The PDK used here is IHP SG13G2 with a modified .lib file: the timing, capacitance and power values were changed, while the .lef, .gds and wire RC files are unchanged. All results below are for the modified .lib, and differ from what the original PDK gives.

**config.mk**
```make
export PLATFORM = ihp-sg13g2
export DESIGN_NAME = program_loader
export DESIGN_NICKNAME = d
export VERILOG_FILES = /design/src/rtl/program_loader.sv
export SDC_FILE = /design/constraint.sdc
export NUM_CORES = 1
export LEC_CHECK = 0
export BUFFER_PORTS_ARGS = -buffer_cell sg13g2_buf_1
export CAP_MARGIN = 15
export CORE_MARGIN = 35
export CORE_UTILIZATION = 46
export DETAILED_ROUTE_END_ITERATION = 10
export GPL_TIMING_DRIVEN = 0
export HOLD_SLACK_MARGIN = 0.1
export LIB_FILES = /design/modified/sg13g2_stdcell_typ_1p20V_25C.lib
export PLACE_DENSITY = 0.66
export REMOVE_ABC_BUFFERS = 1
export SETUP_SLACK_MARGIN = 0.3
export SYNTH_ARGS = -nofsm -noshare
export SYNTH_HDL_FRONTEND = slang
export SYNTH_SLANG_ARGS = --single-unit
export TNS_END_PERCENT = 5
```
**constraint.sdc**
```tcl
create_clock -name clk -period 2.7 [get_ports clk]
set_clock_uncertainty 0.15 [all_clocks]
set_input_delay 0.27 -clock clk [delete_from_list [all_inputs] [get_ports clk]]
set_output_delay 0.27 -clock clk [all_outputs]
set_load 0.05 [all_outputs]
```
**src/rtl/program_loader.sv**
```systemverilog
// -----------------------------------------------------------------------------
// program_loader
//
// Sits directly upstream of program memory and drives its load port. It takes
// a byte stream over a valid/ready handshake and assembles 14-bit instructions
// from HI/LO byte pairs. Each instruction is written to the next sequential
// program-memory address, starting at 0. The stream is checked against a
// header word count and a trailing 8-bit checksum. o_busy holds the CPU while
// a load is in progress.
//
// Stream layout: H, then H+1 records of {HI, LO}, then C.
//   instruction = {HI[5:0], LO[7:0]}; HI[7:6] must be 2'b00.
//   (H + sum(HI) + sum(LO) + C) mod 256 must be 0.
//
// Ports
//   clk                 system clock, rising edge
//   rst                 synchronous active-high reset
//   i_start             one-cycle request to begin a session (IDLE/DONE/ERROR)
//   i_byte_valid        i_byte carries a byte this cycle
//   i_byte[7:0]         stream byte
//   o_byte_ready        loader accepts a byte this cycle (state-only)
//   o_load_enable       one-cycle program-memory write strobe
//   o_load_address[7:0] program-memory write address
//   o_load_instruction[13:0] program-memory write data
//   o_busy              load in progress / CPU hold
//   o_done              last load finished with a good checksum (sticky)
//   o_error             last load aborted on format/checksum error (sticky)
// -----------------------------------------------------------------------------
module program_loader (
  input  logic        clk,
  input  logic        rst,
  input  logic        i_start,
  input  logic        i_byte_valid,
  input  logic [7:0]  i_byte,
  output logic        o_byte_ready,
  output logic        o_load_enable,
  output logic [7:0]  o_load_address,
  output logic [13:0] o_load_instruction,
  output logic        o_busy,
  output logic        o_done,
  output logic        o_error
);

  localparam int ADDR_W  = 8;
  localparam int INSTR_W = 14;

  typedef enum logic [2:0] {
    ST_IDLE,
    ST_HDR,
    ST_HI,
    ST_LO,
    ST_CHK,
    ST_DONE,
    ST_ERROR
  } state_e;

  state_e               state_q, state_d;
  logic [7:0]           word_cnt_q, word_cnt_d;   // words remaining after the current one
  logic [ADDR_W-1:0]    addr_q, addr_d;           // address of the word being assembled
  logic [7:0]           acc_q, acc_d;             // running checksum, wraps mod 256
  logic [5:0]           hi_q, hi_d;               // payload bits of the latched HI byte
  logic                 load_en_q, load_en_d;
  logic [ADDR_W-1:0]    load_addr_q, load_addr_d;
  logic [INSTR_W-1:0]   load_instr_q, load_instr_d;
  logic                 done_q, done_d;
  logic                 error_q, error_d;

  logic                 in_session;
  logic                 accept;
  logic [7:0]           acc_plus_byte;

  // Ready and busy depend on the registered state alone, so a valid gap
  // cannot ripple combinationally back into the handshake.
  assign in_session    = (state_q == ST_HDR) || (state_q == ST_HI) ||
                         (state_q == ST_LO)  || (state_q == ST_CHK);
  assign accept        = i_byte_valid && in_session;
  assign acc_plus_byte = acc_q + i_byte;

  // NOTE: every signal written here gets a default first; a path that
  // leaves one unassigned would infer a latch.
  always_comb begin
    state_d      = state_q;
    word_cnt_d   = word_cnt_q;
    addr_d       = addr_q;
    acc_d        = acc_q;
    hi_d         = hi_q;
    load_en_d    = 1'b0;
    load_addr_d  = load_addr_q;
    load_instr_d = load_instr_q;
    done_d       = done_q;
    error_d      = error_q;

    unique case (state_q)
      ST_IDLE, ST_DONE, ST_ERROR: begin
        if (i_start) begin
          state_d = ST_HDR;
          done_d  = 1'b0;
          error_d = 1'b0;
          addr_d  = '0;
          acc_d   = '0;
        end
      end

      ST_HDR: begin
        if (accept) begin
          word_cnt_d = i_byte;
          acc_d      = i_byte;
          state_d    = ST_HI;
        end
      end

      ST_HI: begin
        if (accept) begin
          acc_d = acc_plus_byte;
          if (i_byte[7:6] != 2'b00) begin
            // Malformed record: abort before any write is issued for it.
            state_d = ST_ERROR;
            error_d = 1'b1;
          end else begin
            hi_d    = i_byte[5:0];
            state_d = ST_LO;
          end
        end
      end

      ST_LO: begin
        if (accept) begin
          acc_d        = acc_plus_byte;
          load_en_d    = 1'b1;
          load_addr_d  = addr_q;
          load_instr_d = {hi_q, i_byte};
          if (word_cnt_q == 8'd0) begin
            // Last word: the address is left alone so a 256-word load
            // never wraps past 255.
            state_d = ST_CHK;
          end else begin
            word_cnt_d = word_cnt_q - 8'd1;
            addr_d     = addr_q + 8'd1;
            state_d    = ST_HI;
          end
        end
      end

      ST_CHK: begin
        if (accept) begin
          if (acc_plus_byte == 8'd0) begin
            state_d = ST_DONE;
            done_d  = 1'b1;
          end else begin
            state_d = ST_ERROR;
            error_d = 1'b1;
          end
        end
      end

      default: state_d = ST_IDLE;
    endcase
  end

  // NOTE: state is updated with non-blocking assignments so every flop
  // samples the pre-edge values regardless of statement order.
  always_ff @(posedge clk) begin
    if (rst) begin
      state_q      <= ST_IDLE;
      word_cnt_q   <= '0;
      addr_q       <= '0;
      acc_q        <= '0;
      hi_q         <= '0;
      load_en_q    <= 1'b0;
      load_addr_q  <= '0;
      load_instr_q <= '0;
      done_q       <= 1'b0;
      error_q      <= 1'b0;
    end else begin
      state_q      <= state_d;
      word_cnt_q   <= word_cnt_d;
      addr_q       <= addr_d;
      acc_q        <= acc_d;
      hi_q         <= hi_d;
      load_en_q    <= load_en_d;
      load_addr_q  <= load_addr_d;
      load_instr_q <= load_instr_d;
      done_q       <= done_d;
      error_q      <= error_d;
    end
  end

  assign o_byte_ready       = in_session;
  assign o_busy             = in_session;
  assign o_load_enable      = load_en_q;
  assign o_load_address     = load_addr_q;
  assign o_load_instruction = load_instr_q;
  assign o_done             = done_q;
  assign o_error            = error_q;

endmodule

```
**ihp-sg13g2_excerpts/config.mk**
```make
# Some lines of ihp-sg13g2/config.mk
# The design's config.mk overrides what is set with ?=.
export DONT_USE_CELLS += \
sg13g2_lgcp_1 \
sg13g2_sighold \
sg13g2_slgcp_1 \
sg13g2_dfrbp_2
export CORE_MARGIN ?= 17.5
export PLACE_DENSITY ?= 0.65
export MIN_ROUTING_LAYER    ?= Metal2
export MAX_ROUTING_LAYER    ?= Metal5
```
**ihp-sg13g2_excerpts/tech.lef**
```lef
# Some lines of ihp-sg13g2/lef/sg13g2_tech.lef
LAYER Metal2
  TYPE ROUTING ;
  DIRECTION VERTICAL ;
  PITCH 0.48 ;
  WIDTH 0.20 ;
END Metal2
LAYER Metal3
  TYPE ROUTING ;
  DIRECTION HORIZONTAL ;
  PITCH 0.42 ;
  WIDTH 0.20 ;
END Metal3
LAYER Metal4
  TYPE ROUTING ;
  DIRECTION VERTICAL ;
  PITCH 0.48 ;
  WIDTH 0.20 ;
END Metal4
LAYER Metal5
  TYPE ROUTING ;
  DIRECTION HORIZONTAL ;
  PITCH 0.42 ;
  WIDTH 0.20 ;
END Metal5
# Some lines of ihp-sg13g2/lef/sg13g2_stdcell.lef
SITE CoreSite
  CLASS CORE ;
  SIZE 0.48 BY 3.78 ;
END CoreSite
```
**ihp-sg13g2_excerpts/setRC.tcl**
```tcl
# Some lines of ihp-sg13g2/setRC.tcl
# kohm/um and pF/um, for estimates until the routed wires are extracted.
set_layer_rc -layer Metal2 -resistance 2.53519E-03 -capacitance 1.69121E-04
set_layer_rc -layer Metal3 -resistance 1.54329E-03 -capacitance 1.82832E-04
set_layer_rc -layer Metal4 -resistance 6.31424E-04 -capacitance 1.66454E-04
set_layer_rc -layer Metal5 -resistance 6.84051E-04 -capacitance 8.57431E-05
set_wire_rc -signal -resistance 2.07259E-03 -capacitance 1.73072E-04
set_wire_rc -clock -resistance 2.48603E-03 -capacitance 1.44812E-04
```
**ihp-sg13g2_excerpts/modified/cells.lib**
```liberty
/* modified .lib (not the original values) */
/* An excerpt, not the whole library; the values are the modified ones that the flow read. It holds,
   for a selection of cell families, the type with the most total area after synthesis (run 1). It
   also covers part of the worst setup path after synthesis (run 1). Some of that path's arcs have
   their delay table, with only the index points near the path's slews and loads. Of an arc's
   conditions, only those that set its delay on the path are kept. Further tables are examples, with
   their first few index points only. Everything else is left out. */
/* /design/modified/sg13g2_stdcell_typ_1p20V_25C.lib (modified) */
library (sg13g2_stdcell_typ_1p20V_25C) {
  delay_model : table_lookup;
  capacitive_load_unit (1,pf);
  leakage_power_unit : "1pW";
  time_unit : "1ns";
  voltage_unit : "1V";
  nom_voltage : 1.2;
  power_lut_template (POWER_7x7ds1) {
    variable_1 : input_transition_time;
    variable_2 : total_output_net_capacitance;
  }
  lu_table_template (TIMING_DELAY_7x7ds1) {
    variable_1 : input_net_transition;
    variable_2 : total_output_net_capacitance;
  }
  power_lut_template (passive_POWER_7x1ds1) {
    variable_1 : input_transition_time;
  }
  cell (sg13g2_a21oi_1) {
    area : 9.072;
    cell_leakage_power : 88.1473;
    pin (Y) {
      direction : "output";
      function : "!((A1*A2)+B1)";
      internal_power () {
        related_pin : "B1";
        rise_power (POWER_7x7ds1) {
          index_1 ("0.0186, 0.0966, 0.174");
          index_2 ("0.001, 0.0234, 0.039");
          values ( \
            "0.00207249, 0.002486, 0.00244785", \
            "0.00201756, 0.00225601, 0.0023004", \
            "0.00215988, 0.00218527, 0.00224026" \
          );
        }
      }
    }
    pin (A1) {
      direction : "input";
      capacitance : 0.00304406;
      rise_capacitance : 0.00301578;
      fall_capacitance : 0.00307234;
    }
    pin (A2) {
      direction : "input";
      capacitance : 0.00307998;
      rise_capacitance : 0.00312678;
      fall_capacitance : 0.00303319;
    }
    pin (B1) {
      direction : "input";
      capacitance : 0.00290707;
      rise_capacitance : 0.00297829;
      fall_capacitance : 0.00283587;
    }
  }
  cell (sg13g2_a221oi_1) {
    area : 14.5152;
    pin (Y) {
      direction : "output";
      function : "!((A1*A2)+(B1*B2)+C1)";
      timing () {
        related_pin : "C1";
        timing_sense : negative_unate;
        timing_type : combinational;
        when : "(A1 * !A2 * !B1 * !B2)";
        cell_fall (TIMING_DELAY_7x7ds1) {
          index_1 ("0.0966, 0.174, 0.3294");
          index_2 ("0.001, 0.0234");
          values ( \
            "0.0909304, 0.222963", \
            "0.11557, 0.286476", \
            "0.147746, 0.382283" \
          );
        }
      }
    }
    pin (A1) {
      direction : "input";
      capacitance : 0.00299622;
      rise_capacitance : 0.00297066;
      fall_capacitance : 0.00302177;
    }
    pin (A2) {
      direction : "input";
      capacitance : 0.00303249;
      rise_capacitance : 0.00308127;
      fall_capacitance : 0.00298373;
    }
    pin (B1) {
      direction : "input";
      capacitance : 0.00295378;
      rise_capacitance : 0.00294537;
      fall_capacitance : 0.00296218;
    }
    pin (B2) {
      direction : "input";
      capacitance : 0.0030508;
      rise_capacitance : 0.0031161;
      fall_capacitance : 0.0029855;
    }
    pin (C1) {
      direction : "input";
      capacitance : 0.00288446;
      rise_capacitance : 0.0029627;
      fall_capacitance : 0.00280621;
    }
  }
  cell (sg13g2_and2_1) {
    area : 9.072;
    cell_leakage_power : 108.712;
    pin (X) {
      direction : "output";
      function : "(A*B)";
    }
    pin (A) {
      direction : "input";
      capacitance : 0.00244086;
      rise_capacitance : 0.0024426;
      fall_capacitance : 0.00243911;
    }
    pin (B) {
      direction : "input";
      capacitance : 0.00243468;
      rise_capacitance : 0.00248592;
      fall_capacitance : 0.00238343;
    }
  }
  cell (sg13g2_and4_1) {
    area : 14.5152;
    pin (X) {
      direction : "output";
      function : "(A*B*C*D)";
      timing () {
        related_pin : "C";
        timing_sense : positive_unate;
        timing_type : combinational;
        cell_rise (TIMING_DELAY_7x7ds1) {
          index_1 ("0.0966, 0.174");
          index_2 ("0.001, 0.0234");
          values ( \
            "0.244338, 0.368759", \
            "0.276486, 0.402617" \
          );
        }
      }
    }
    pin (A) {
      direction : "input";
      capacitance : 0.00227498;
      rise_capacitance : 0.00226214;
      fall_capacitance : 0.00228781;
    }
    pin (B) {
      direction : "input";
      capacitance : 0.00239596;
      rise_capacitance : 0.00242905;
      fall_capacitance : 0.00236286;
    }
    pin (C) {
      direction : "input";
      capacitance : 0.00239154;
      rise_capacitance : 0.00243357;
      fall_capacitance : 0.00234951;
    }
    pin (D) {
      direction : "input";
      capacitance : 0.00239918;
      rise_capacitance : 0.00245028;
      fall_capacitance : 0.00234808;
    }
  }
  cell (sg13g2_buf_1) {
    area : 7.2576;
    cell_leakage_power : 95.9758;
    pin (X) {
      direction : "output";
      function : "A";
    }
    pin (A) {
      direction : "input";
      capacitance : 0.00205968;
      rise_capacitance : 0.00208638;
      fall_capacitance : 0.00203299;
    }
  }
  cell (sg13g2_buf_8) {
    area : 23.5872;
    pin (X) {
      direction : "output";
      function : "A";
      timing () {
        related_pin : "A";
        timing_sense : positive_unate;
        timing_type : combinational;
        cell_fall (TIMING_DELAY_7x7ds1) {
          index_1 ("0.0186, 0.0966");
          index_2 ("0.001, 0.1872");
          values ( \
            "0.0813226, 0.165873", \
            "0.129255, 0.215367" \
          );
        }
      }
    }
    pin (A) {
      direction : "input";
      capacitance : 0.00779486;
      rise_capacitance : 0.00792505;
      fall_capacitance : 0.00766468;
    }
  }
  cell (sg13g2_dfrbpq_1) {
    area : 48.9888;
    cell_leakage_power : 433.939;
    pin (Q) {
      direction : "output";
      function : "IQ";
      timing () {
        related_pin : "CLK";
        timing_sense : non_unate;
        timing_type : rising_edge;
        cell_rise (TIMING_DELAY_7x7ds1) {
          index_1 ("0.0186, 0.0966, 0.174");
          index_2 ("0.001, 0.0234");
          values ( \
            "0.198516, 0.281376", \
            "0.246231, 0.329822", \
            "0.278831, 0.362268" \
          );
        }
      }
    }
    pin (CLK) {
      direction : "input";
      capacitance : 0.00324053;
      rise_capacitance : 0.00347414;
      fall_capacitance : 0.00296797;
      internal_power () {
        rise_power (passive_POWER_7x1ds1) {
          index_1 ("0.0186, 0.0966, 0.174");
          values ( \
            "0.0157969, 0.0152445, 0.0152823" \
          );
        }
      }
    }
    pin (D) {
      direction : "input";
      capacitance : 0.00166096;
      rise_capacitance : 0.00164915;
      fall_capacitance : 0.00167277;
    }
    pin (RESET_B) {
      direction : "input";
      capacitance : 0.00595139;
      rise_capacitance : 0.00596301;
      fall_capacitance : 0.0059417;
    }
    ff (IQ,IQN) {
      clear : "RESET_B'";
      clocked_on : "CLK";
      next_state : "D";
    }
  }
  cell (sg13g2_inv_1) {
    area : 5.4432;
    cell_leakage_power : 37.8019;
    pin (Y) {
      direction : "output";
      function : "!(A)";
      timing () {
        related_pin : "A";
        timing_sense : negative_unate;
        timing_type : combinational;
        cell_rise (TIMING_DELAY_7x7ds1) {
          index_1 ("0.0186, 0.0966, 0.174");
          index_2 ("0.001, 0.0234");
          values ( \
            "0.0205647, 0.0848969", \
            "0.0398334, 0.127379", \
            "0.0494593, 0.16103" \
          );
        }
      }
    }
    pin (A) {
      direction : "input";
      capacitance : 0.00367034;
      rise_capacitance : 0.00373658;
      fall_capacitance : 0.00360411;
    }
  }
  cell (sg13g2_mux2_1) {
    area : 18.144;
    cell_leakage_power : 189.681;
    pin (X) {
      direction : "output";
      function : "(!S*A0)+(S*A1)";
    }
    pin (A0) {
      direction : "input";
      capacitance : 0.00358691;
      rise_capacitance : 0.00364168;
      fall_capacitance : 0.00353212;
    }
    pin (A1) {
      direction : "input";
      capacitance : 0.00372115;
      rise_capacitance : 0.0037757;
      fall_capacitance : 0.00366659;
    }
    pin (S) {
      direction : "input";
      capacitance : 0.0065149;
      rise_capacitance : 0.0065746;
      fall_capacitance : 0.0064552;
    }
  }
  cell (sg13g2_mux2_2) {
    area : 19.9584;
    pin (X) {
      direction : "output";
      function : "(!S*A0)+(S*A1)";
      timing () {
        related_pin : "S";
        timing_sense : negative_unate;
        timing_type : combinational;
        when : "(A0 * !A1)";
        cell_fall (TIMING_DELAY_7x7ds1) {
          index_1 ("0.174, 0.3294");
          index_2 ("0.001, 0.0468");
          values ( \
            "0.248964, 0.3402", \
            "0.284509, 0.375694" \
          );
        }
      }
    }
    pin (A0) {
      direction : "input";
      capacitance : 0.00357598;
      rise_capacitance : 0.0036269;
      fall_capacitance : 0.00352505;
    }
    pin (A1) {
      direction : "input";
      capacitance : 0.0037091;
      rise_capacitance : 0.0037602;
      fall_capacitance : 0.003658;
    }
    pin (S) {
      direction : "input";
      capacitance : 0.00650441;
      rise_capacitance : 0.00656429;
      fall_capacitance : 0.00644452;
    }
  }
  cell (sg13g2_nand2_1) {
    area : 7.2576;
    cell_leakage_power : 66.6214;
    pin (Y) {
      direction : "output";
      function : "!(A*B)";
      timing () {
        related_pin : "A";
        timing_sense : negative_unate;
        timing_type : combinational;
        cell_rise (TIMING_DELAY_7x7ds1) {
          index_1 ("0.0186, 0.0966, 0.174");
          index_2 ("0.001, 0.0234, 0.039");
          values ( \
            "0.0249898, 0.0955463, 0.143106", \
            "0.0480762, 0.142464, 0.19172", \
            "0.0595972, 0.179639, 0.234777" \
          );
        }
      }
      internal_power () {
        related_pin : "B";
        rise_power (POWER_7x7ds1) {
          index_1 ("0.0186, 0.0966");
          index_2 ("0.001, 0.0234, 0.039");
          values ( \
            "0.00182224, 0.00196007, 0.00193701", \
            "0.00167973, 0.0018329, 0.00183776" \
          );
        }
      }
    }
    pin (A) {
      direction : "input";
      capacitance : 0.00274163;
      rise_capacitance : 0.00278126;
      fall_capacitance : 0.00270201;
    }
    pin (B) {
      direction : "input";
      capacitance : 0.00282921;
      rise_capacitance : 0.00294123;
      fall_capacitance : 0.00271719;
    }
  }
  cell (sg13g2_nor2_1) {
    area : 7.2576;
    cell_leakage_power : 85.4112;
    pin (Y) {
      direction : "output";
      function : "!(A+B)";
    }
    pin (A) {
      direction : "input";
      capacitance : 0.00383126;
      rise_capacitance : 0.00379535;
      fall_capacitance : 0.00386717;
    }
    pin (B) {
      direction : "input";
      capacitance : 0.00367802;
      rise_capacitance : 0.00377089;
      fall_capacitance : 0.00358513;
    }
  }
  cell (sg13g2_nor4_2) {
    area : 21.7728;
    pin (Y) {
      direction : "output";
      function : "!(A+B+C+D)";
      timing () {
        related_pin : "B";
        timing_sense : negative_unate;
        timing_type : combinational;
        cell_rise (TIMING_DELAY_7x7ds1) {
          index_1 ("0.174, 0.3294");
          index_2 ("0.001, 0.0468");
          values ( \
            "0.170527, 0.493513", \
            "0.19669, 0.539818" \
          );
        }
      }
    }
    pin (A) {
      direction : "input";
      capacitance : 0.00725619;
      rise_capacitance : 0.00717236;
      fall_capacitance : 0.00734;
    }
    pin (B) {
      direction : "input";
      capacitance : 0.00720362;
      rise_capacitance : 0.00718176;
      fall_capacitance : 0.00722547;
    }
    pin (C) {
      direction : "input";
      capacitance : 0.0071468;
      rise_capacitance : 0.00718219;
      fall_capacitance : 0.0071114;
    }
    pin (D) {
      direction : "input";
      capacitance : 0.0069728;
      rise_capacitance : 0.00720554;
      fall_capacitance : 0.00674007;
    }
  }
  cell (sg13g2_o21ai_1) {
    area : 9.072;
    cell_leakage_power : 72.1848;
    pin (Y) {
      direction : "output";
      function : "!((A1+A2)*B1)";
      timing () {
        related_pin : "A1";
        timing_sense : negative_unate;
        timing_type : combinational;
        cell_rise (TIMING_DELAY_7x7ds1) {
          index_1 ("0.0186, 0.0966");
          index_2 ("0.001, 0.0234");
          values ( \
            "0.0741941, 0.248226", \
            "0.105837, 0.284196" \
          );
        }
      }
    }
    pin (A1) {
      direction : "input";
      capacitance : 0.00350641;
      rise_capacitance : 0.00360275;
      fall_capacitance : 0.00341008;
    }
    pin (A2) {
      direction : "input";
      capacitance : 0.00347422;
      rise_capacitance : 0.00366864;
      fall_capacitance : 0.00327981;
    }
    pin (B1) {
      direction : "input";
      capacitance : 0.00333802;
      rise_capacitance : 0.0034316;
      fall_capacitance : 0.00324443;
    }
  }
  cell (sg13g2_or2_1) {
    area : 9.072;
    cell_leakage_power : 80.4265;
    pin (X) {
      direction : "output";
      function : "(A+B)";
      timing () {
        related_pin : "A";
        timing_sense : positive_unate;
        timing_type : combinational;
        cell_rise (TIMING_DELAY_7x7ds1) {
          index_1 ("0.0186, 0.0966");
          index_2 ("0.001, 0.0234, 0.039");
          values ( \
            "0.0958234, 0.20798, 0.281816", \
            "0.159002, 0.272048, 0.345974" \
          );
        }
      }
    }
    pin (A) {
      direction : "input";
      capacitance : 0.00313531;
      rise_capacitance : 0.00312331;
      fall_capacitance : 0.0031473;
    }
    pin (B) {
      direction : "input";
      capacitance : 0.00291734;
      rise_capacitance : 0.00298318;
      fall_capacitance : 0.00285149;
    }
  }
  cell (sg13g2_tiehi) {
    area : 7.2576;
    cell_leakage_power : 42.3883;
    pin (L_HI) {
      direction : "output";
      function : "1";
    }
  }
  cell (sg13g2_xnor2_1) {
    area : 14.5152;
    cell_leakage_power : 169.447;
    pin (Y) {
      direction : "output";
      function : "!(A^B)";
      timing () {
        related_pin : "A";
        timing_sense : non_unate;
        timing_type : combinational;
        cell_rise (TIMING_DELAY_7x7ds1) {
          index_1 ("0.0186, 0.0966");
          index_2 ("0.001, 0.0234");
          values ( \
            "0.0761545, 0.260981", \
            "0.114713, 0.306016" \
          );
        }
      }
    }
    pin (A) {
      direction : "input";
      capacitance : 0.00612775;
      rise_capacitance : 0.00616393;
      fall_capacitance : 0.00609157;
    }
    pin (B) {
      direction : "input";
      capacitance : 0.00554626;
      rise_capacitance : 0.00556947;
      fall_capacitance : 0.00552304;
    }
  }
}
```
# results with the modified .lib
======== Yosys cells after proc, flatten, opt, wreduce, memory -nomap -nowiden ========
Cells that the tools add are included.
operators by class
  $add $sub $neg .......................... 3
  equal/unequal tests ..................... 16
  multiplexer cells ....................... 29
  bitwise logic cells ..................... 2
  reduce and logical (&&, ||, !) cells .... 24
operators by type and width
  kind                                                                      number
  8-bit 2-to-1 mux                                                          7
  8-bit one-hot mux with 2 select lines                                     2
  8-bit one-hot mux with 3 select lines                                     1
  3-bit 2-to-1 mux                                                          7
  8-bit logical NOT                                                         2
  4-bit AND reduction                                                       4
  3-bit one-hot mux with 5 select lines                                     1
  2-bit inequality test (second input constant)                             7
  3-bit == test (second input constant)                                     3
  8-bit by 1-bit adder with 8-bit output (second input constant)            1
  8-bit adder                                                               1
  1-bit 2-to-1 mux                                                          8
  2-bit nonzero test                                                        4
  8-bit by 1-bit subtractor with 8-bit output (second input constant)       1
  3-bit by 2-bit == test with 1-bit output (second input constant)          2
  2-bit by 1-bit inequality test with 1-bit output (second input constant)  3
  6-bit AND reduction                                                       1
  3-bit nonzero test                                                        2
  5-bit AND reduction                                                       1
  2-bit OR reduction                                                        2
  3-bit by 1-bit == test with 1-bit output (second input constant)          1
  3-bit logical NOT                                                         1
  1-bit logical OR                                                          3
  1-bit one-hot mux with 3 select lines                                     1
  other kinds (7)                                                           8
storage, ports and cells
  bits in registers ....................... 58
  output and inout bits ................... 27

======== Logic depth before layout (Yosys ltp) ========
Gate-level depths: netlist (run 1).
  depth after elaboration ................. 7
  mapped depth ............................ 10

======== Worst setup path before layout (run 1) ========
OpenSTA, ideal clock, no wires.
  path kind ............................... in2reg
  start point ............................. input port i_byte[0]
  end point ............................... register done_q (netlist: o_done)
  data arrival time ....................... 2016 ps
  data required time ...................... 2391 ps
  setup slack ............................. 375 ps
  cell stages on the path ................. 8
  buffers on the path ..................... 1
  path through ............................ buf_8 > a22oi_1 > a221oi_1 > nor4_2 > mux2_2 > nor3_1 > and4_1 > a21o_1
on the way
  longest elaborated chain between the ends .. 4
RTL lines
  element                                                     RTL line  text
  from (decl)                                                 34        input logic [7:0] i_byte,
  8-bit adder                                                 77        assign acc_plus_byte = acc_q + i_byte;
  8-bit logical NOT                                           146       if (acc_plus_byte == 8'd0) begin
  2-bit by 1-bit inequality test with 1-bit output (no line)  -
  4-bit AND reduction (no line)                               -
  to (signal assigned)                                        183       done_q <= done_d;
  to (decl)                                                   65        logic done_q, done_d;
No other way between the ends.
A chain may end at the register's enable or synchronous reset.

======== Worst setup path in the final report (run 1) ========
  start point ............................. register acc_q[2]
  end point ............................... register acc_q[6]
on the way
  longest elaborated chain between the ends .. 3
RTL lines
  element                                RTL line  text
  from (decl)                            60        logic [7:0] acc_q, acc_d;
  from (signal assigned)                 167       acc_q <= '0;
  from (signal assigned)                 178       acc_q <= acc_d;
  8-bit adder                            77
  8-bit 2-to-1 mux                       113, 127
  8-bit one-hot mux with 3 select lines  93        unique case (state_q)
No other way between the ends. The select of a mux whose other input is x is not followed.

======== Cells and area after synthesis (run 1), for the excerpt's cell types ========
cells by type
  library cell      number  area (µm²)
  dfrbpq_1          58      2841.4
  nand2_1           82      595.1
  a21oi_1           42      381.0
  nor2_1            38      275.8
  o21ai_1           30      272.2
  buf_1             29      210.5
  xnor2_1           14      203.2
  mux2_1            9       163.3
  and2_1            15      136.1
  a221oi_1          8       116.1
  inv_1             19      103.4
  buf_8             3       70.8
  or2_1             7       63.5
  mux2_2            3       59.9
  nor4_2            2       43.5
  and4_1            2       29.0
  tiehi             1       7.3
  other types (17)  99      1049.9
  all cells         461     6622.0

======== Cell delays on the worst setup path before layout (run 1) ========
OpenSTA, ideal clock, no wires.
launch
  path kind ............................... in2reg
  input arrival ........................... 0.2700 ns
arc by arc
  library cell  pins     transitions   input transition (ns)  fanout  output load (pF)  arc delay (ns)
  buf_8         A to X   fall to fall  0.0000                 8       0.0250            0.0807
  a22oi_1       A1 to Y  fall to rise  0.0314                 4       0.0134            0.2384
  a221oi_1      C1 to Y  rise to fall  0.2733                 2       0.0111            0.2312
  nor4_2        B to Y   fall to rise  0.2065                 2       0.0138            0.2675
  mux2_2        S to X   rise to fall  0.2205                 2       0.0071            0.2718
  nor3_1        B to Y   fall to rise  0.0503                 3       0.0073            0.1587
  and4_1        C to X   rise to rise  0.1558                 2       0.0058            0.2956
  a21o_1        A2 to X  rise to rise  0.0772                 1       0.0016            0.2022
end of the path
  data arrival time ....................... 2.0162 ns
  data required time ...................... 2.3909 ns
  setup slack ............................. 0.3747 ns

# results with the modified .lib
==> metrics.md, run 1 <==
| Metric | Value |
|---|---|
| Failing checks | max-fanout violations |
| Number of fill cells | 825 |
| Flops & latches, synth | 58 |
| Maximum VDD drop | 3.647 mV |
| Maximum number of pins on one net before global-route repair | 17 |
| Final core utilization | 0.5721 |
| Avg Inst Size Synth | about 14 um2 |
| Area of the placeable core | 14010 um2 |
| Final hold violation count | 0 |
| Number of port buffers | 38 |
| Max-fanout violation count | 1 |
| Horiz. Die Dim | 190.0 um |
| Maximum operating frequency | 404.4 MHz |
| Buffer levels on the longest clock path | 2 |
| Wire length of the first global-routing pass | 22570 um |
| Startpoint Class | flip-flop |
| Max Transition Viols Final | 0 |
| Commonest register cell after synthesis | dfrbpq_1 |
| Clock edge transition at the registers on the reported setup and hold paths | 0.05 ns |
| Worst setup path class | flip-flop to flip-flop |
| Via count | 3495 |
| Most frequent cells after synthesis | 82 x nand2_1, 58 x dfrbpq_1, 42 x a21oi_1 |
| Clock period minus final worst setup slack | 2.473 ns |
| Detailed Place HPWL | 10690 um |
| Antenna-violating nets left | 0 |
| Post-synth design cell area | about 6600 um2 |
| Number of distinct library cells after synthesis | 34 |
| Final setup violating endpoints | 0 |
| Detailed-route wire length per cell | 23.42 um |
| Final nets | 615 |
| Sequential fraction of the synthesis area | 0.4291 |
| CTS Buf Count | 17 |
| Antenna cells | 0 |
| Fraction of layout cells with a size suffix above 1 | 0.09555 |
| Root buffer selected by CTS | buf_4 |
| Tap cell instance count | 0 |
| Worst-path maximum fanout | 8 |
| Clock latency reported for the late side of the worst-skew pair | 0.42 ns |
| Power density cells | 369.4 nW/um2 |
| Status | complete, but fails checks |
| Via count of the first global-routing pass | between 3000 and 4000 |
| Via density per instance | 5.758 |
| Die outline area | 36090 um2 |
| Transition at the pin with the smallest max-transition slack | 0.5125 ns |
| Unrepaired setup endpoints after global routing | true |
| Area added between synthesis and finish | 20.99% |
| I/O pin count | 39 |
| Yosys warning count | 1 |
| Effective utilization at floorplan | 0.4729 |
| Final standard cell area without fillers | 8012 um2 |
| Required arrival time at the worst endpoint | 2.75 ns |
| Synth area leaders | dfrbpq_1 43%, nand2_1 9.0%, a21oi_1 5.8% |
| Max Cap Viol | 0 |
| Most common cell in the netlist | nand2_1 |
| Tightest slew margin relative to the limit | 0.7956 |
| Number of standard-cell rows in the floorplan | 31 |
| GPL Wtd Cong | 0.4836 |
| Total Neg Setup Slack | 0 ns |
| Critical Path End Type | flip-flop |
| DIE HEIGHT | between 150 and 200 um |
| Aggregate global-route resource usage | 0.05319 |
| First-pass iteration count of the detailed router | 4 |
| H-tree Lvls | 4 |
| Leak | 0.3044 uW |
| Initial DRC count | about 210 |
| Aggregate routed wire length | 14220 um |
| Cell area reported after detailed placement | ~7200 um2 |
| Hold WC Path Type | input port to flip-flop |
| Clock sink total | 58 |
| Number of instances in the synthesized netlist | 461 |
| Number of design rule violations left after detail routing | 0 |
| GR Overflow Total | 0 |
| Portion of synthesized cell area occupied by the leading cell type | 0.4291 |
| TritonCTS clock tree | built |
| Cell accounting for the most synthesized area | dfrbpq_1 |
| Antenna violations before repair | 0 |
| Data arrival time of the worst path | 2.52 ns |
| Final critical-path share of the clock period | 0.9158 |
[layout by cell type (no fill, tap or decap), drive strengths merged, types with 9 or more instances in the layout]
cell type  netlist  layout
nor2            39      39
nor3            16      16
a21oi           43      43
inv             19      19
a21o             9       9
buf             42     129
nor4             9       9
nand3           10      10
nand2           82      82
o21ai           30      30
xnor2           14      14
mux2            12      12
and2            15      15
tiehi            1      58
dfrbpq          58      58
a22oi           16      16
[routing by layer]
layer	up-vias	global-route usage	wire length [um]
Metal1	1835	-	-
Metal2	1577	0.1371	7707
Metal3	81	0.08126	6078
Metal4	2	0.0002399	405
Metal5	-	0	25
[sequential cells by signal, summed over array words and instances, names as in the netlist]
register and cells:
o_done 1, o_load_instruction 14, hi_q 6, addr_q 8, o_load_address 8, o_error 1
word_cnt_q 8, state_q 3, o_load_enable 1, acc_q 8
[final timing paths]
| kind | from | slack, ns | end | cells past startpoint |
|---|---|---|---|---|
| setup / recovery | acc_q[2] | 0.23 | acc_q[6] | 9 |
| hold / removal | i_byte_valid | 0.13 | state_q[1] | 5 |
| setup reg to reg | acc_q[2] | 0.23 | acc_q[6] | 9 |
| hold reg to reg | o_load_instruction[0] | 0.27 | o_load_instruction[0] | 2 |
[report_power, final]
part | internal [uW] | switching (uW)
Clock | 507 | 277
Combinational | 170 | 264
Sequential | 1720 | 18.3
[per-stage QoR]
| stage | hold WS [ns] | cells | worst slack, ns | total power, uW |
|---|---|---|---|---|
| floorplan | 0.1902 | 476 | -0.2747 | 2044 |
| global placement | 0.2502 | 514 | -1.437 | 2127 |
| detailed placement | 0.2601 | 557 | -0.3485 | 2151 |
| CTS | 0.1120 | 598 | 0.2931 | 2953 |
| global route | 0.1328 | 607 | 0.1228 | 3052 |
| finish | 0.1315 | 607 | 0.2274 | 2960 |
[critical path: stages (launching register included)]
cell,delay [ns]
dfrbpq_1,0.28
buf_2,0.20
nand2_1,0.10
a221oi_1,0.32
buf_2,0.20
nor4_2,0.08
nor2_2,0.15
a21oi_1,0.18
or4_1,0.33
a221oi_1,0.27
[what timing repair did]
| item | in CTS | in global routing |
|---|---|---|
| pin swaps | 12 | 7 |
| setup buffers | 16 | 9 |
| hold buffers | 2 | 0 |
| gates resized for setup | 19 | 2 |
| setup endpoints to repair | 36 | 32 |
| hold endpoints to repair | 2 | 0 |
[cell families after synthesis]
family / after synthesis / share of synthesized area
simple gates: 204 / 0.2600
buf+inv: 61 / 0.07261
xor+xnor: 19 / 0.04165
compound gates: 106 / 0.1618
mux: 12 / 0.03370
other cells: 1 / 0.001096
flops: 58 / 0.4291
[area by class of cell]
cell class / count / area (um2) / area share
multi-input combinational: 341 / 3309 / 0.4130
timing repair buffer: 108 / 854.6 / 0.1067
clock buffer: 23 / 479.0 / 0.05978
tie: 58 / 420.9 / 0.05254
inverter: 19 / 103.4 / 0.01291
sequential: 58 / 2845 / 0.3551
(Power assumes the default switching activity.)
==> run 2: changes to the inputs <==
--- a/config.mk
+++ b/config.mk
@@ -14,6 +14,7 @@
 export HOLD_SLACK_MARGIN = 0.1
 export LIB_FILES = /design/modified/sg13g2_stdcell_typ_1p20V_25C.lib
 export PLACE_DENSITY = 0.66
+export RECOVER_POWER = 100
 export REMOVE_ABC_BUFFERS = 1
 export SETUP_SLACK_MARGIN = 0.3
 export SYNTH_ARGS = -nofsm -noshare
# results with the modified .lib
==> metrics.md, run 2 (synthesis gave the netlist of run 1 again) <==
| Metric | Value |
|---|---|
| Busiest grt layer | Metal2 |
| Tightest slew margin relative to the limit | 0.7846 (-0.01097) |
| GPL Wtd Cong | 0.4836 (unchanged) |
| Leak | 0.3047 uW (+0.11%) |
| Metal3 Resource Use GR | 0.08126 (unchanged) |
| Terminus of the critical flop-to-flop path | acc_q[7] |
| Final standard cell area without fillers | 7978 um2 (-0.43%) |
| Unrepaired setup endpoints after global routing | true |
| Tap cell instance count | 0 (unchanged) |
| Clock latency reported for the late side of the worst-skew pair | 0.42 ns (about the same) |
| GR Overflow Total | 0 (unchanged) |
| Worst r2r src | state_q[2] |
| Via count | 3504 (+0.26%) |
| CTS Buf Count | 17 (unchanged) |
| Detailed-route wire length per cell | 23.40 um (about the same) |
| Maximum number of pins on one net before global-route repair | 17 (unchanged) |
| Antenna cells | 0 (unchanged) |
| Final hold violation count | 0 (unchanged) |
| Initial DRC count | 239 (+13%) |
| Flop2flop setup slack | 0.23 ns (about the same) |
| Via density per instance | 5.773 (+0.26%) |
| Die outline area | 36090 um2 (unchanged) |
| Total power after layout | 2950 uW (-0.31%) |
| Area added between synthesis and finish | 20.47% |
| TritonCTS clock tree | built |
| Failing checks | max-fanout violations |
| Cell area reported after detailed placement | 7247 um2 (unchanged) |
| Metal2 Resource Use GR | 0.1371 (unchanged) |
| Antenna violations before repair | 0 (unchanged) |
| R2R cell count | 10 (+1) |
| Root buffer selected by CTS | buf_4 |
| Commonest cells after routing, fill and taps aside | 92 x buf_1, 82 x nand2_1, 58 x tiehi, 57 x dfrbpq_1, 43 x a21oi_1 |
| Hold EP | state_q[1] |
| Clock period minus final worst setup slack | 2.470 ns (-0.002656 ns) |
| Detailed Place HPWL | 10690 um (unchanged) |
| Final setup violating endpoints | 0 (unchanged) |
| Wire length of the first global-routing pass | 22570 um (unchanged) |
| Aggregate routed wire length | 14200 um (about the same) |
| Clock sink total | 58 (unchanged) |
| Maximum operating frequency | 404.9 MHz (+0.11%) |
| Area of the placeable core | 14010 um2 (unchanged) |
| Final nets | 615 (unchanged) |
| Startpoint of the worst hold path | i_byte_valid |
| Fraction of layout cells with a size suffix above 1 | 0.07743 (-0.01812) |
| Number of fill cells | 831 (+0.73%) |
| Antenna-violating nets left | 0 (unchanged) |
| Aggregate global-route resource usage | 0.05319 (unchanged) |
| Buffer levels on the longest clock path | 2 (unchanged) |
| DIE HEIGHT | 190.0 um (unchanged) |
| Fraction of Metal4 tracks used by global routing | 0.0002399 (unchanged) |
| Number of design rule violations left after detail routing | 0 (unchanged) |
| Data arrival time of the worst path | 2.51 ns (about the same) |
| Startpoint Class | flip-flop |
| Transition at the pin with the smallest max-transition slack | 0.5400 ns (+0.02751 ns) |
| H-tree Lvls | 4 (unchanged) |
| Final critical-path share of the clock period | 0.9148 (-0.0009837) |
| Worst setup path class | flip-flop to flip-flop |
| Critical Path End Type | flip-flop |
| Worst-path maximum fanout | 8 (unchanged) |
| Number of standard-cell rows in the floorplan | 31 (unchanged) |
| Hold depth | 5 (unchanged) |
| Status | complete, but fails checks |
| Horiz. Die Dim | 190.0 um (unchanged) |
| Maximum VDD drop | 3.646 mV (about the same) |
| Power density cells | 369.8 nW/um2 (+0.12%) |
| First-pass iteration count of the detailed router | 4 (unchanged) |
| Via count of the first global-routing pass | 3505 (unchanged) |
| Effective utilization at floorplan | 0.4729 (unchanged) |
| Max Transition Viols Final | 0 (unchanged) |
| Max Cap Viol | 0 (unchanged) |
| Clock edge transition at the registers on the reported setup and hold paths | 0.05 ns (about the same) |
| Max-fanout violation count | 1 (unchanged) |
| Required arrival time at the worst endpoint | 2.74 ns (about the same) |
| Most common cell after layout, fill and taps aside | buf_1 |
| I/O pin count | 39 (unchanged) |
| Hold WC Path Type | input port to flip-flop |
| Number of port buffers | 38 (unchanged) |
| Largest register FFs | 14 (unchanged) |
-- run 2: worst max path at each step --
stage                     startpoint    endpoint  slack, ns
after floorplan           state_q[2]    acc_q[2]      -0.27
after global placement    state_q[2]    acc_q[3]      -1.44
after detailed placement   i_byte[1]  state_q[0]      -0.35
after CTS                   acc_q[4]  state_q[0]       0.29
after global routing      state_q[0]    acc_q[2]       0.09
final                     state_q[2]    acc_q[7]       0.23
-- run 2: what timing repair did --
item                                    4_1_cts  5_1_grt
setup buffers                                16        9
endpoints found under the setup margin       36       32
pin swaps                                    12        7
hold buffers                                  2        0
resized for setup                            19        2
hold endpoints to repair                      2        0
-- run 2: cell type report --
| cell class | instances | area, um2 | share of cell area |
|---|---|---|---|
| multi-input cells | 341 | 3290 | 0.4123 |
| repair buffers | 108 | 841.9 | 0.1055 |
| clock buffers | 23 | 479.0 | 0.06004 |
| inverters | 19 | 103.4 | 0.01296 |
| flip-flops and latches | 58 | 2843 | 0.3564 |
| tie cells | 58 | 420.9 | 0.05276 |
-- run 2: through the flow --
stage	setup TNS [ns]	setup slack [ns]	std cells	hold slack, ns	util
6_report	0	0.2300	607	0.1327	0.5696
2_1_floorplan	-1.549	-0.2747	476	0.1902	-
5_1_grt	0	0.09077	607	0.1328	0.5696
3_3_place_gp	-21.70	-1.437	514	0.2502	0.4951
3_5_place_dp	-3.497	-0.3485	557	0.2601	0.5174
4_1_cts	0	0.2931	598	0.1120	0.5669
-- run 2: worst max-delay path, cell delays in order (launching register included) --
cell and delay (ns):
dfrbpq_1 0.23, buf_2 0.15, buf_8 0.14, nor2b_1 0.28
nor4_1 0.14, a221oi_1 0.20, buf_1 0.18, buf_1 0.15
buf_1 0.20, a21oi_1 0.11, a221oi_1 0.32
-- run 2: power breakdown --
part / switching, uW / internal, uW
combinational: 261 / 164
clock: 277 / 507
sequential: 17.9 / 1720
total: 556 / 2390
-- run 2: per-layer routing --
| metal | vias to the layer above | routed length (um) |
|---|---|---|
| Metal2 | 1596 | 7684 |
| Metal4 | 0 | 410 |
| Metal5 | - | 0 |
| Metal1 | 1835 | - |
| Metal3 | 73 | 6109 |
==> run 3: changes to the inputs <==
--- a/config.mk
+++ b/config.mk
@@ -15,7 +15,6 @@
 export LIB_FILES = /design/modified/sg13g2_stdcell_typ_1p20V_25C.lib
 export PLACE_DENSITY = 0.66
 export RECOVER_POWER = 100
-export REMOVE_ABC_BUFFERS = 1
 export SETUP_SLACK_MARGIN = 0.3
 export SYNTH_ARGS = -nofsm -noshare
 export SYNTH_HDL_FRONTEND = slang
# results with the modified .lib
==> metrics.md, run 3 (synthesis gave the netlist of run 1 again) <==
| Metric | Value |
|---|---|
| Max-fanout violation count | 1 (unchanged) |
| Area of the placeable core | 14010 um2 (unchanged) |
| Effective utilization at floorplan | 0.4729 (unchanged) |
| Status | complete, but fails checks |
| Slowest stage cell on the critical path | a221oi_1 |
| Number of design rule violations left after detail routing | 0 (unchanged) |
| Failing checks | max-fanout violations |
| Power density cells | 359.3 nW/um2 (-2.9%) |
| Buffer levels on the longest clock path | 2 (unchanged) |
| Initial DRC count | 204 (-15%) |
| Metal3 routed WL | 6222 um (+1.8%) |
| Antenna-violating nets left | 0 (unchanged) |
| Antenna cells | 0 (unchanged) |
| Clock latency reported for the late side of the worst-skew pair | 0.42 ns (about the same) |
| Aggregate routed wire length | 14900 um (+4.9%) |
| Total routed wire length on the Metal2 layer | 8190 um (+6.6%) |
| Hold Worst Slack | 0.1498 ns (+0.01708 ns) |
| Commonest cells after routing, fill and taps aside | 112 x buf_1, 81 x nand2_1, 58 x tiehi, 57 x dfrbpq_1, 42 x a21oi_1 |
| TritonCTS clock tree | built |
| Buffers plus inverters on the worst setup path | 5 (unchanged) |
| Data arrival time of the worst path | 2.50 ns (about the same) |
| Metal4 routed wirelength | 483 um (+18%) |
| Wire length of the first global-routing pass | 23100 um (+2.4%) |
| Clock sink total | 58 (unchanged) |
| Leak | 0.2947 uW (-3.3%) |
| Critical Path End Type | flip-flop |
| Number of port buffers | 31 (-18%) |
| Final hold violation count | 0 (unchanged) |
| Worst-path maximum fanout | 8 (unchanged) |
| I/O pin count | 39 (unchanged) |
| Via count | 3638 (+3.8%) |
| Maximum VDD drop | 4.244 mV (+16%) |
| Final core utilization | 0.5927 (+0.02306) |
| Worst setup path class | flip-flop to flip-flop |
| Aggregate global-route resource usage | 0.05479 (+0.001597) |
| Clock edge transition at the registers on the reported setup and hold paths | 0.05 ns (about the same) |
| Maximum operating frequency | 406.7 MHz (+0.45%) |
| Max Transition Viols Final | 0 (unchanged) |
| Worst path top cell family by delay | buffers and inverters |
| Highest cell delay on the worst timing path | 0.30 ns (-0.02 ns) |
| Detailed Place HPWL | 11510 um (+7.6%) |
| Startpoint Class | flip-flop |
| Final nets | 642 (+4.4%) |
| Via count of the first global-routing pass | 3586 (+2.3%) |
| Antenna violations before repair | 0 (unchanged) |
| Unrepaired setup endpoints after global routing | true |
| DIE HEIGHT | 190.0 um (unchanged) |
| Root buffer selected by CTS | buf_4 |
| Final critical-path share of the clock period | 0.9107 (-0.004084) |
| Tightest slew margin relative to the limit | 0.8716 (+0.08701) |
| First-pass iteration count of the detailed router | 4 (unchanged) |
| Cell with the most instances on the worst path | buf_2 |
| Number of standard-cell rows in the floorplan | 31 (unchanged) |
| Horiz. Die Dim | 190.0 um (unchanged) |
| Clock period minus final worst setup slack | 2.459 ns (-0.01103 ns) |
| CTS Buf Count | 17 (unchanged) |
| Tap cell instance count | 0 (unchanged) |
| GPL Wtd Cong | 0.4832 (about the same) |
| H-tree Lvls | 4 (unchanged) |
| Final setup violating endpoints | 0 (unchanged) |
| Area added between synthesis and finish | 25.34% |
| Max Cap Viol | 0 (unchanged) |
| Die outline area | 36090 um2 (unchanged) |
| Via density per instance | 5.738 (-0.60%) |
| Cell-by-cell listing of the critical path | buf_1 -> nor2b_1 -> nor4_1 -> a221oi_1 -> buf_1 -> buf_2 -> buf_2 -> buf_2 -> nor4_1 -> a221oi_1 |
| Transition at the pin with the smallest max-transition slack | 0.3218 ns (-0.2182 ns) |
| Largest register FFs | 14 (unchanged) |
| Required arrival time at the worst endpoint | 2.74 ns (about the same) |
| Detailed-route wire length per cell | 23.50 um (+0.41%) |
| Most common cell after layout, fill and taps aside | buf_1 |
| Hold WC Path Type | input port to flip-flop |
| Maximum number of pins on one net before global-route repair | 17 (unchanged) |
| GR Overflow Total | 0 (unchanged) |
| Fraction of layout cells with a size suffix above 1 | 0.08675 (+0.009321) |
| Number of fill cells | 802 (-3.5%) |
==> run 3: cell count changes in the layout (fill, tap and decap cells not counted), moves of 2 or more <==
cell           change
buf_1             +20
buf_8              +4
dlygate4sd3_1      +3
buf_2              -2
buf_4              +2
==> run 3: final timing paths <==
kind / start / end / slack, ns / cells past startpoint
min reg2reg: o_load_instruction[8] / o_load_instruction[8] / 0.27 / 2
max reg2reg: state_q[0] / acc_q[6] / 0.24 / 10
min: i_byte[7] / o_load_instruction[7] / 0.15 / 3
max: state_q[0] / acc_q[6] / 0.24 / 10
==> run 3: worst register-to-register path: stages (launching register included) <==
cell,delay (ns)
dfrbpq_1,0.22
buf_1,0.19
nor2b_1,0.24
nor4_1,0.11
a221oi_1,0.19
buf_1,0.20
buf_2,0.20
buf_2,0.15
buf_2,0.17
nor4_1,0.10
a221oi_1,0.30
==> run 3: timing repair <==
action | 4_1_cts | 5_1_grt
gates cloned | 0 | 0
hold buffers | 5 | 0
pin swaps | 10 | 14
endpoints found under the hold margin | 8 | 0
gates resized for setup | 7 | 12
setup buffers | 17 | 11
setup endpoints to repair | 44 | 46
==> run 3: routing by layer <==
metal,vias up,GRT usage,share of wire
Metal4,0,0.0001200,0.032
Metal5,-,0,0
Metal1,1898,-,-
Metal3,99,0.08298,0.42
Metal2,1641,0.1423,0.55
==> run 3: metrics by stage <==
stage / cells / power (uW) / instance area [um2] / TNS (ns) / worst slack, ns
5_1_grt: 634 / 3076 / 8301 / 0 / 0.04038
2_1_floorplan: 518 / 2082 / 7036 / 0 / 0.3747
6_report: 634 / 2982 / 8301 / 0 / 0.2410
3_3_place_gp: 549 / 2154 / 7261 / -0.08875 / -0.04959
3_5_place_dp: 578 / 2181 / 7472 / -2.106 / -0.3718
4_1_cts: 623 / 2971 / 8183 / 0 / 0.1710
==> run 3: power breakdown <==
part | switching [uW] | total (uW) | internal (uW)
sequential | 11.6 | 1730 | 1720
clock | 269 | 776 | 507
combinational | 282 | 471 | 189
total | 562 | 2980 | 2420
==> run 3: layout make-up <==
type	instances	area (um2)	share of cell area
plain buffers	42	377.4	0.04546
clock buffers	23	479.0	0.05770
inverters	19	105.2	0.01268
multi-input cells	341	3311	0.3989
flip-flops and latches	58	2843	0.3425
tie cells	58	420.9	0.05071
repair buffers	93	763.9	0.09202
